## config.mk

```make
export PLATFORM = ihp-sg13g2
export DESIGN_NAME = sprite_line_selector
export DESIGN_NICKNAME = d
export VERILOG_FILES = /design/src/rtl/sprite_line_selector.sv
export SDC_FILE = /design/constraint.sdc
export NUM_CORES = 1
export LEC_CHECK = 0
export ABC_AREA = 1
export BUFFER_PORTS_ARGS = -buffer_cell sg13g2_buf_4
export CORE_MARGIN = 22
export CORE_UTILIZATION = 45
export DETAILED_ROUTE_END_ITERATION = 8
export SLEW_MARGIN = 20
export SYNTH_ARGS = -nofsm -noshare
export SYNTH_HDL_FRONTEND = slang
export SYNTH_SLANG_ARGS = --single-unit
```

## constraint.sdc

```tcl
create_clock -name clk -period 2.1 [get_ports clk]
set_clock_uncertainty 0.15 [all_clocks]
set_input_delay 0.105 -clock clk [delete_from_list [all_inputs] [get_ports clk]]
set_output_delay 0.105 -clock clk [all_outputs]
set_load 0.03 [all_outputs]
```

## src/rtl/sprite_line_selector.sv

```systemverilog
// Per-scanline sprite selector: scans OAM into NUM_SLOTS slots, then answers x queries
// lowest OAM index first. Optional Y-flip of dy is enabled by defining SPRITE_YFLIP_EN.
module sprite_line_selector #(
    parameter  int NUM_SLOTS   = 10,
    parameter  int OAM_ENTRIES = 40,
    localparam int AW          = $clog2(2 * OAM_ENTRIES),
    localparam int IW          = (OAM_ENTRIES > 1) ? $clog2(OAM_ENTRIES) : 1
) (
    input  logic          clk,
    input  logic          rst,
    input  logic          start,
    input  logic [7:0]    ly,
    input  logic          tall,
    output logic [AW-1:0] oam_addr,
    input  logic [15:0]   oam_d_in,
    output logic          scan_done,
    output logic          overflow,
    input  logic [7:0]    q_x,
    input  logic          q_take,
    output logic          hit,
    output logic [14:0]   hit_data,
    output logic [IW-1:0] hit_index
);

    localparam int SW = (NUM_SLOTS > 1) ? $clog2(NUM_SLOTS) : 1;

    typedef enum logic [1:0] {ST_IDLE, ST_SCAN, ST_READY} state_t;

    state_t               r_state, w_next_state;
    logic [AW-1:0]        r_addr;
    logic [7:0]           r_y, r_x_lat;
    logic                 r_overflow;
    logic [NUM_SLOTS-1:0] r_valid;
    logic [7:0]           r_slot_x    [NUM_SLOTS];
    logic [14:0]          r_slot_data [NUM_SLOTS];
    logic [IW-1:0]        r_slot_idx  [NUM_SLOTS];

    logic [7:0]    w_dy;
    logic [3:0]    w_dy_sel;
    logic [7:0]    w_tile;
    logic [14:0]   w_entry;
    logic [IW-1:0] w_entry_idx;
    logic          w_visible, w_last, w_latch, w_eval;
    logic          w_have_free, w_hit;
    logic [SW-1:0] w_free_idx, w_win_idx;
    logic          w_unused_attrs;

    assign w_unused_attrs = ^oam_d_in[11:8];

    // The odd OAM word arrives while the latched even word holds Y and X.
    assign w_dy      = ly - (r_y - 8'd16);
    assign w_visible = tall ? (w_dy < 8'd16) : (w_dy < 8'd8);

    always_comb begin
        w_dy_sel = w_dy[3:0];
`ifdef SPRITE_YFLIP_EN
        if (oam_d_in[14]) begin
            if (tall) w_dy_sel = ~w_dy[3:0];
            else      w_dy_sel = {w_dy[3], ~w_dy[2:0]};
        end
`endif
    end

    assign w_tile      = tall ? {oam_d_in[7:1], w_dy_sel[3]} : oam_d_in[7:0];
    assign w_entry     = {w_dy_sel[2:0], w_tile, oam_d_in[15:12]};
    assign w_entry_idx = IW'(r_addr >> 1);
    assign w_last      = (r_addr == AW'(2 * OAM_ENTRIES - 1));
    assign w_latch     = (r_state == ST_SCAN) && !r_addr[0] && !start;
    assign w_eval      = (r_state == ST_SCAN) && r_addr[0] && !start;

    // Descending loops leave the lowest qualifying slot as the final assignment.
    always_comb begin
        w_have_free = 1'b0;
        w_free_idx  = '0;
        w_hit       = 1'b0;
        w_win_idx   = '0;
        for (int i = NUM_SLOTS - 1; i >= 0; i--) begin
            if (!r_valid[i]) begin
                w_have_free = 1'b1;
                w_free_idx  = SW'(i);
            end
            if (r_valid[i] && (r_slot_x[i] == q_x) && (r_state == ST_READY)) begin
                w_hit     = 1'b1;
                w_win_idx = SW'(i);
            end
        end
    end

    always_comb begin
        w_next_state = r_state;
        if (start) begin
            w_next_state = ST_SCAN;
        end else if ((r_state == ST_SCAN) && w_last) begin
            w_next_state = ST_READY;
        end
    end

    // NOTE: sequential state uses non-blocking assignments so every register samples pre-edge values.
    always_ff @(posedge clk or negedge rst) begin
        if (!rst) begin
            r_state    <= ST_IDLE;
            r_addr     <= '0;
            r_overflow <= 1'b0;
            r_valid    <= '0;
        end else begin
            r_state <= w_next_state;
            if (start) begin
                r_addr     <= '0;
                r_overflow <= 1'b0;
                r_valid    <= '0;
            end else if (r_state == ST_SCAN) begin
                r_addr <= w_last ? '0 : r_addr + 1'b1;
                if (w_eval && w_visible) begin
                    if (w_have_free) r_valid[w_free_idx] <= 1'b1;
                    else             r_overflow <= 1'b1;
                end
            end else if ((r_state == ST_READY) && q_take && w_hit) begin
                r_valid[w_win_idx] <= 1'b0;
            end
        end
    end

    // NOTE: slot payload is not reset; r_valid alone decides whether a slot's contents mean anything.
    always_ff @(posedge clk) begin
        if (w_latch) begin
            r_y     <= oam_d_in[7:0];
            r_x_lat <= oam_d_in[15:8];
        end
        if (w_eval && w_visible && w_have_free) begin
            r_slot_x[w_free_idx]    <= r_x_lat - 8'd8;
            r_slot_data[w_free_idx] <= w_entry;
            r_slot_idx[w_free_idx]  <= w_entry_idx;
        end
    end

    assign oam_addr  = r_addr;
    assign scan_done = (r_state == ST_READY);
    assign overflow  = r_overflow;
    assign hit       = w_hit;
    assign hit_data  = w_hit ? r_slot_data[w_win_idx] : '0;
    assign hit_index = w_hit ? r_slot_idx[w_win_idx] : '0;

endmodule
```

* After elaboration in Yosys (flattened, before gate mapping) *
Memory sizes are Yosys's and may differ from the RTL's.
Cells that the tools add are included.

word-level totals
  register bits = 36
  logic and storage cells = 141
  memories kept = 3
  RAM bits = 290
  input port bits = 37
  output and inout port bits = 31

memories
  memory       words  bits a word  rd ports  clocked after Yosys merged registers in  wr ports  RTL line  text
  r_slot_data  10     15           1         0                                        1         35        logic [14:0] r_slot_data [NUM_SLOTS];
  r_slot_x     10     8            10        0                                        1         34        logic [7:0] r_slot_x [NUM_SLOTS];
  r_slot_idx   10     6            1         0                                        1         36        logic [IW-1:0] r_slot_idx [NUM_SLOTS];

cells by class
  add/sub/neg operators = 4
  bitwise gates (word level) = 3
  reduce and logical (&&, ||, !) cells = 39
  magnitude comparators = 6
  equal/unequal tests = 16
  mux-type cells = 64

operators by type and width
  cell                                                                                  number
  8-bit == test                                                                         10
  4-bit 2-to-1 mux                                                                      20
  10-bit 2-to-1 mux                                                                     5
  1-bit logical AND                                                                     31
  1-bit 2-to-1 mux                                                                      30
  7-bit 2-to-1 mux                                                                      3
  15-bit 2-to-1 mux                                                                     1
  10-bit AND                                                                            1
  4-bit by 5-bit less-than comparator with 1-bit output (second input constant)         2
  10-bit inverter                                                                       1
  10-bit OR                                                                             1
  1-bit demux with 4-bit select                                                         2
  4-bit by 1-bit greater-or-equal comparator with 1-bit output (second input constant)  2
  8-bit by 4-bit less-than comparator with 1-bit output (second input constant)         1
  8-bit by 5-bit less-than comparator with 1-bit output (second input constant)         1
  8-bit by 4-bit subtractor with 8-bit output (second input constant)                   1
  8-bit by 5-bit subtractor with 8-bit output (second input constant)                   1
  8-bit subtractor                                                                      1
  7-bit by 1-bit adder with 7-bit output (second input constant)                        1
  7-bit == test (second input constant)                                                 1
  6-bit 2-to-1 mux                                                                      1
  3-bit AND reduction                                                                   2
  2-bit nonzero test                                                                    3
  2-bit 2-to-1 mux                                                                      2
  7 further kinds                                                                       8

* Depth between registers and ports, before layout *
Gate-level depths: netlist (run 1).

  depth in word-level cells = 22
  gate-level depth with buffers = 25
  depth with buffers taken out = 22

* Worst setup path after synthesis (run 1) *
OpenSTA, ideal clock, no wires.

  path type = register to output
  from = register r_state[1]
  to = output port hit_index[3]
  cell stages (with the launch flop) = 20
  arrival time = 1673 ps
  data required time = 1845 ps
  buffers on the path = 4
  path slack = 172 ps
  cells stage by stage = dfrbpq_1 > nand2_2 > buf_8 > nor2_1 > nand4_1 > nor3_2 > nand2b_2 > nand2_2 > nand2_2 > nand2_2 > nand2_2 > buf_8 > nand2_2 > nor2_2 > buf_8 > buf_16 > nand2_2 > a21oi_1 > nor2_1 > a21oi_1

between the ends
  longest elaborated chain between the ends = 14
  elaborated cells between the ends (all ways) = 33
  classes of those cells = eq/ne: 1; mux: 21; reduce/logical: 10; memory: 1

ends and longest elaborated chain
  element                          RTL line  text
  start: declaration               29        state_t r_state, w_next_state;
  start signal: assignment         106       r_state <= w_next_state;
  2-bit == test (*)                82        if (r_valid[i] && (r_slot_x[i] == q_x) && (r_state == ST_READY)) begin
  1-bit logical AND                82
  4-bit 2-to-1 mux (10 in series)  82
  memory read 10 x 6 bit           -
  6-bit 2-to-1 mux (*)             141       assign hit_index = w_hit ? r_slot_idx[w_win_idx] : '0;
  end: declaration                 22        output logic [IW-1:0] hit_index

Mark *: on every way between the ends. The rest lies on a longest branch, timed or not.

* Worst setup path in the final report (run 1) *
  from = register r_state[0]
  to = output port hit_data[6]

between the ends
  longest elaborated chain between the ends = 14
  elaborated cells between the ends (all ways) = 33
  classes of those cells = eq/ne: 1; mux: 21; reduce/logical: 10; memory: 1

ends and longest elaborated chain
  element                          RTL line  text
  2-bit == test (*)                82
  1-bit logical AND                82
  4-bit 2-to-1 mux (10 in series)  82
  memory read 10 x 15 bit          -
  15-bit 2-to-1 mux (*)            140       assign hit_data = w_hit ? r_slot_data[w_win_idx] : '0;
  end: declaration                 21        output logic [14:0] hit_data,

Marks and branches as above.

==> impl_metrics.env, run 1 <==
export IMPL_fin_nets=2881
export IMPL_hpwl_mm=56.9
export IMPL_antenna_cells=0
export IMPL_fin_cells=2850
export IMPL_yosysMostFrequentCell="nand2_1"
export IMPL_drt_iter0_drc=1036
export IMPL_clockBufferDepth=3
export IMPL_synth_warnings=1
export IMPL_fp_dieW_um=310
export IMPL_whs_endpoint="r_slot_idx[8][2]"
export IMPL_setup_viol=272
export IMPL_synth_top_flop_cell="dfrbpq_1"
export IMPL_die_area_sq_um=96200
export IMPL_ys_seq_area_share_pct=50.1
export IMPL_cp_required_ps=1850
export IMPL_endpoint_kind="primary output"
export IMPL_hold_path_class="register to register"
export IMPL_dpl_worst_slack_ps=-372
export IMPL_cts_sinks=326
export IMPL_h_tree_depth=3
export IMPL_grt_pass1_wl_mm=113
export IMPL_grt_antenna_before_repair=0
export IMPL_routedWlPerCell_um=27.6
export IMPL_p_leak_nw=1960
export IMPL_fin_crit_sh_pct=126
export IMPL_power_density_nw_per_um2=359
export IMPL_worstSkewPairLatency_ps=330
export IMPL_slew_limit_headroom_pct=76.8
export IMPL_path_max_fanout=6
export IMPL_core_sq_um=70400
export IMPL_start_util_pct=45.3
export IMPL_place_inst=2653
export IMPL_fanout_violations=0
export IMPL_drc=0
export IMPL_syn2layout_area_growth_pct=42.2
export IMPL_hp_start="r_slot_idx[8][2]"
export IMPL_grt_overflow=0
export IMPL_cap_violations=0
export IMPL_synth_area_leaders="dfrbpq_1 (50%), nand2_1 (9.5%), o21ai_1 (7.2%), nor2_1 (3.4%), a21oi_1 (3.0%)"
export IMPL_rr_endpoint="r_valid[4]"
export IMPL_rows=70
export IMPL_drv_slew=0
export IMPL_cts_buffers=50
export IMPL_synth_cell_types=38
export IMPL_final_util_pct=64.4
export IMPL_violations="negative setup slack"
export IMPL_grt_max_degree=9
export IMPL_path_class="register to primary output"
export IMPL_drive_gt1_share_pct=24.1
export IMPL_grt_use_total_pct=9.96
export IMPL_rsz0062_at_grt="yes"
export IMPL_num_vias=16337
export IMPL_cts_root_buf="buf_8"
export IMPL_avgSynthCellArea_sq_um=15.8
export IMPL_ys_ff_latch=326
export IMPL_syn_inst=2019
export IMPL_hold_viol=0
export IMPL_yosysTopAreaCellShare_pct=50.1
export IMPL_grt_pass1_vias=15708
export IMPL_port_buffers=67
export IMPL_tightest_slew_ps=582
export IMPL_arrival_ps=2390
export IMPL_crit_start="r_state[0]"
export IMPL_r2r_start="r_state[0]"
export IMPL_place_congestion=0.511
export IMPL_synthesis_area_sq_um=31900
export IMPL_antenna_left=0
export IMPL_holdPathStages=2
export IMPL_clk_pin_slew_worst_paths_ps=30
export IMPL_synth_top_cell_by_area="dfrbpq_1"
export IMPL_ff2ff_path_depth=24
export IMPL_ys_top_cells_by_count="nand2_1 (418), dfrbpq_1 (326), o21ai_1 (254)"
export IMPL_rrSetupSlack_ps=-190
export IMPL_peakVddDrop_v=0.0108
export IMPL_min_period_ps=2640
export IMPL_totalWireLength_mm=78.8
export IMPL_cts_tree="built"
export IMPL_avgViaCountPerCell=5.73
export IMPL_die_height_um=310
export IMPL_firstDrtPassIters=4
export IMPL_dpl_cell_area_sq_um=36800
export IMPL_status="finished, violations left"
export IMPL_p_total_mw=16.3
export IMPL_setup_slack_ps=-541
export IMPL_taps=0
export IMPL_critPathLaunchType="register"
export IMPL_fmax_ghz=0.379
export IMPL_design_area_sq_um=45300
export IMPL_ioPinCount=68
-- worst max-delay path by stage --
stage / endpoint / slack (ps) / depth (start not counted)
finish: hit_data[6] / -540 / 22
floorplan: hit_index[3] / 170 / 19
CTS: hit_data[11] / -490 / 25
global route: hit_data[2] / -700 / 23
detailed placement: hit_data[3] / -370 / 17
global placement: hit_data[3] / -360 / 17
-- power breakdown --
group,switching (mW),internal (mW)
sequential,0.157,8.80
combinational,1.07,0.716
clock,1.92,3.62
-- area by class of cell --
class / count / area, sq um
clock buffers: 57 / 2390
clock inverters: 1 / 7.26
repair buffers: 617 / 10000
tie cells: 306 / 2220
inverters: 132 / 855
flip-flops and latches: 326 / 16000
multi-input cells: 1411 / 13900
fillers: 3397 / 25000
-- registers in the layout, indices dropped and copies added (netlist names), 2 cells and up --
register / count
r_x_lat: 8
r_slot_idx: 60
r_slot_x: 80
r_valid: 10
r_slot_data: 150
r_y: 8
r_state: 2
oam_addr: 7
-- cells in the final DEF, fill, tap and decap left out, types with 64 or more instances in the layout --
master	Yosys	final
nand2_2	29	118
buf_1	40	290
a21oi_1	106	73
inv_1	112	108
tiehi	1	306
nand2_1	418	329
nand3_1	78	78
nor2_2	9	64
dfrbpq_1	326	323
nor2_1	150	95
buf_16	2	124
buf_4	59	73
buf_8	35	122
o21ai_1	254	254
-- metal layers --
| layer | wire (um) | up-vias | track usage [%] | part of all wire (%) |
|---|---|---|---|---|
| Metal3 | 32100 | 576 | 15.2 | 41 |
| Metal5 | 12 | - | 0 | 0.015 |
| Metal4 | 4530 | 6 | 0.380 | 5.8 |
| Metal2 | 42100 | 7539 | 25.4 | 53 |
| Metal1 | - | 8216 | - | - |
-- what timing repair did --
item | in CTS | in global routing
hold buffers | 19 | 1
setup endpoints to repair | 221 | 302
setup buffers | 52 | 100
endpoints found under the hold margin | 59 | 1
resized for setup | 154 | 462
pin swaps | 53 | 68
-- per-stage QoR --
stage          setup TNS, ps  hold WS, ps
2_1_floorplan              0         52.0
3_3_place_gp           -8720          105
3_5_place_dp          -15810          110
4_1_cts               -10610         13.2
5_1_grt               -56270          112
6_report              -23050          134
-- kinds of logic (layout without fill, tap and decap cells) --
logic type	Yosys count	after routing	share of synthesized area [%]
and+or+nand+nor	905	905	23.4
AOI/OAI and AO/OA	394	394	11.5
DFF	326	326	50.1
buffers and inverters	281	807	9.38
xor gates and xnor gates	71	71	3.23
muxes	41	41	2.33
other	1	306	0.0228
-- worst max-delay path, stage by stage, from the launching register on --
cell and delay [ps]:
dfrbpq_2 190, inv_4 30, nand2_2 80, buf_8 100, inv_8 30, buf_16 60
nand2_2 50, buf_1 90, nor2_2 60, nand3_1 140, buf_1 100, buf_1 70
nand2_2 40, nand2_2 50, a21o_2 210, buf_4 120, nand3_1 50, nand3_1 130
nand2_2 70, nand2_2 60, nor2b_2 140, nor2b_1 70, buf_4 100
No activity file was read; power rests on OpenSTA's default activity.
==> inputs of run 2 (changes only) <==
--- a/config.mk
+++ b/config.mk
@@ -10,6 +10,7 @@
 export CORE_MARGIN = 22
 export CORE_UTILIZATION = 45
 export DETAILED_ROUTE_END_ITERATION = 8
+export SETUP_SLACK_MARGIN = 0.2
 export SLEW_MARGIN = 20
 export SYNTH_ARGS = -nofsm -noshare
 export SYNTH_HDL_FRONTEND = slang
==> impl_metrics.env, run 2 (synthesis gave the netlist of run 1 again) <==
export IMPL_antenna_left=0
export IMPL_setup_viol=123
export IMPL_path_max_fanout=7
export IMPL_crit_slowest_cell="dfrbpq_2"
export IMPL_fin_nets=2922
export IMPL_die_area_sq_um=96200
export IMPL_cpMostUsedCell="buf_1"
export IMPL_metal4_length_mm=4.38
export IMPL_hold_path_class="primary input to register"
export IMPL_rsz0062_at_grt="yes"
export IMPL_firstDrtPassIters=5
export IMPL_grt_use_total_pct=9.87
export IMPL_final_util_pct=66.2
export IMPL_start_util_pct=45.3
export IMPL_core_sq_um=70400
export IMPL_fanout_violations=0
export IMPL_clockBufferDepth=3
export IMPL_drive_gt1_share_pct=24.8
export IMPL_h_tree_depth=3
export IMPL_port_buffers=67
export IMPL_final_cell_mix="dfrbpq_1 (319), nand2_1 (318), tiehi (306)"
export IMPL_dpl_worst_slack_ps=-285
export IMPL_critPathLaunchType="register"
export IMPL_status="finished, violations left"
export IMPL_arrival_ps=2660
export IMPL_cts_buffers=50
export IMPL_hpwl_mm=57.0
export IMPL_num_vias=16746
export IMPL_fin_crit_sh_pct=124
export IMPL_grt_pass1_wl_mm=112
export IMPL_p_leak_nw=1930
export IMPL_die_height_um=310
export IMPL_drc=0
export IMPL_fp_dieW_um=310
export IMPL_cpPeakStageDelay_ps=190
export IMPL_cts_sinks=326
export IMPL_slew_limit_headroom_pct=84.3
export IMPL_hold_viol=0
export IMPL_taps=0
export IMPL_ioPinCount=68
export IMPL_largest_reg_flops=150
export IMPL_power_density_nw_per_um2=348
export IMPL_antenna_cells=0
export IMPL_rows=70
export IMPL_clk_pin_slew_worst_paths_ps=30
export IMPL_regMostFlops="r_slot_data"
export IMPL_drv_slew=0
export IMPL_cap_violations=0
export IMPL_routedWlPerCell_um=27.6
export IMPL_drt_iter0_drc=1082
export IMPL_cts_tree="built"
export IMPL_totalWireLength_mm=79.8
export IMPL_peakVddDrop_v=0.00974
export IMPL_metal3_wirelength_mm=32.5
export IMPL_setup_slack_ps=-505
export IMPL_fmax_ghz=0.384
export IMPL_place_congestion=0.515
export IMPL_tightest_slew_ps=394
export IMPL_drt_metal2_wl_mm=42.8
export IMPL_path_class="register to register"
export IMPL_grt_max_degree=9
export IMPL_cp_required_ps=2150
export IMPL_violations="negative setup slack"
export IMPL_worstSkewPairLatency_ps=330
export IMPL_final_common_cell="dfrbpq_1"
export IMPL_cts_root_buf="buf_8"
export IMPL_endpoint_kind="register"
export IMPL_avgViaCountPerCell=5.79
export IMPL_min_period_ps=2600
export IMPL_top_regs="r_slot_data (150), r_slot_x (80), r_slot_idx (60)"
export IMPL_syn2layout_area_growth_pct=46.1
export IMPL_grt_antenna_before_repair=0
export IMPL_grt_pass1_vias=15961
export IMPL_grt_overflow=0
-- run 2: cell types whose count changed in the layout (fill, tap and decap cells not counted), sizes merged --
cell / delta
buf: +42
dlygate4sd3: -1
-- run 2: timing repair --
item | 4_1_cts | 5_1_grt
setup buffers | 67 | 57
endpoints found under the hold margin | 74 | 0
cloned | 0 | 0
endpoints found under the setup margin | 320 | 322
resized for setup | 206 | 454
pin swaps | 51 | 61
hold buffers | 19 | 0
-- run 2: layout make-up --
type                       instances  area [sq um]
clock buffer                      57          2390
clock inverter                     1          7.26
fill                            3212         23800
inverter                         132           856
multi-input combinational       1411         13900
sequential                       326         16000
tie                              306          2220
timing repair buffer             658         11200
-- run 2: path summary, 6_finish.rpt --
kind / startpoint / endpoint / slack, ps / depth (start not counted)
worst max-delay path: r_state[0] / r_valid[8] / -500 / 28
worst min-delay path: tall / r_slot_data[8][4] / 40 / 5
worst max register to register: r_state[0] / r_valid[8] / -500 / 28
worst min register to register: r_slot_data[1][8] / r_slot_data[1][8] / 140 / 2
max in group asynchronous: rst / r_valid[3] / 1110 / 4
min in group asynchronous: rst / oam_addr[1] / 230 / 2
-- run 2: per-layer routing --
layer | track usage (%) | share of wire [%] | vias up
Metal5 | 0 | 0.11 | -
Metal4 | 0.318 | 5.5 | 9
Metal3 | 15.2 | 41 | 586
Metal2 | 25.1 | 54 | 7830
Metal1 | - | - | 8321
-- run 2: power by group --
group / switching, mW / internal, mW
clock: 1.93 / 3.62
sequential: 0.160 / 8.80
combinational: 1.01 / 0.671
-- run 2: metrics by stage --
stage                     hold WS (ps)  power [mW]  TNS, ps  cells  cell area (sq um)
after floorplan                   52.0        9.87        0   2324              34100
after global placement             125        10.4    -4940   2690              37300
after detailed placement           131        10.4    -6750   2690              37300
after CTS                         27.5        16.0    -9760   2834              41800
after global routing              19.5        16.6   -51880   2891              46600
final                             37.4        16.2   -11700   2891              46600
-- run 2: critical path, delay by kind of cell, from the launching register on --
kind                   cells  cell delay [ps]
buffers and inverters     18             1310
flip-flops                 1              190
AND/OR/NAND/NOR            7              480
AO/OA/AOI/OAI              3              330
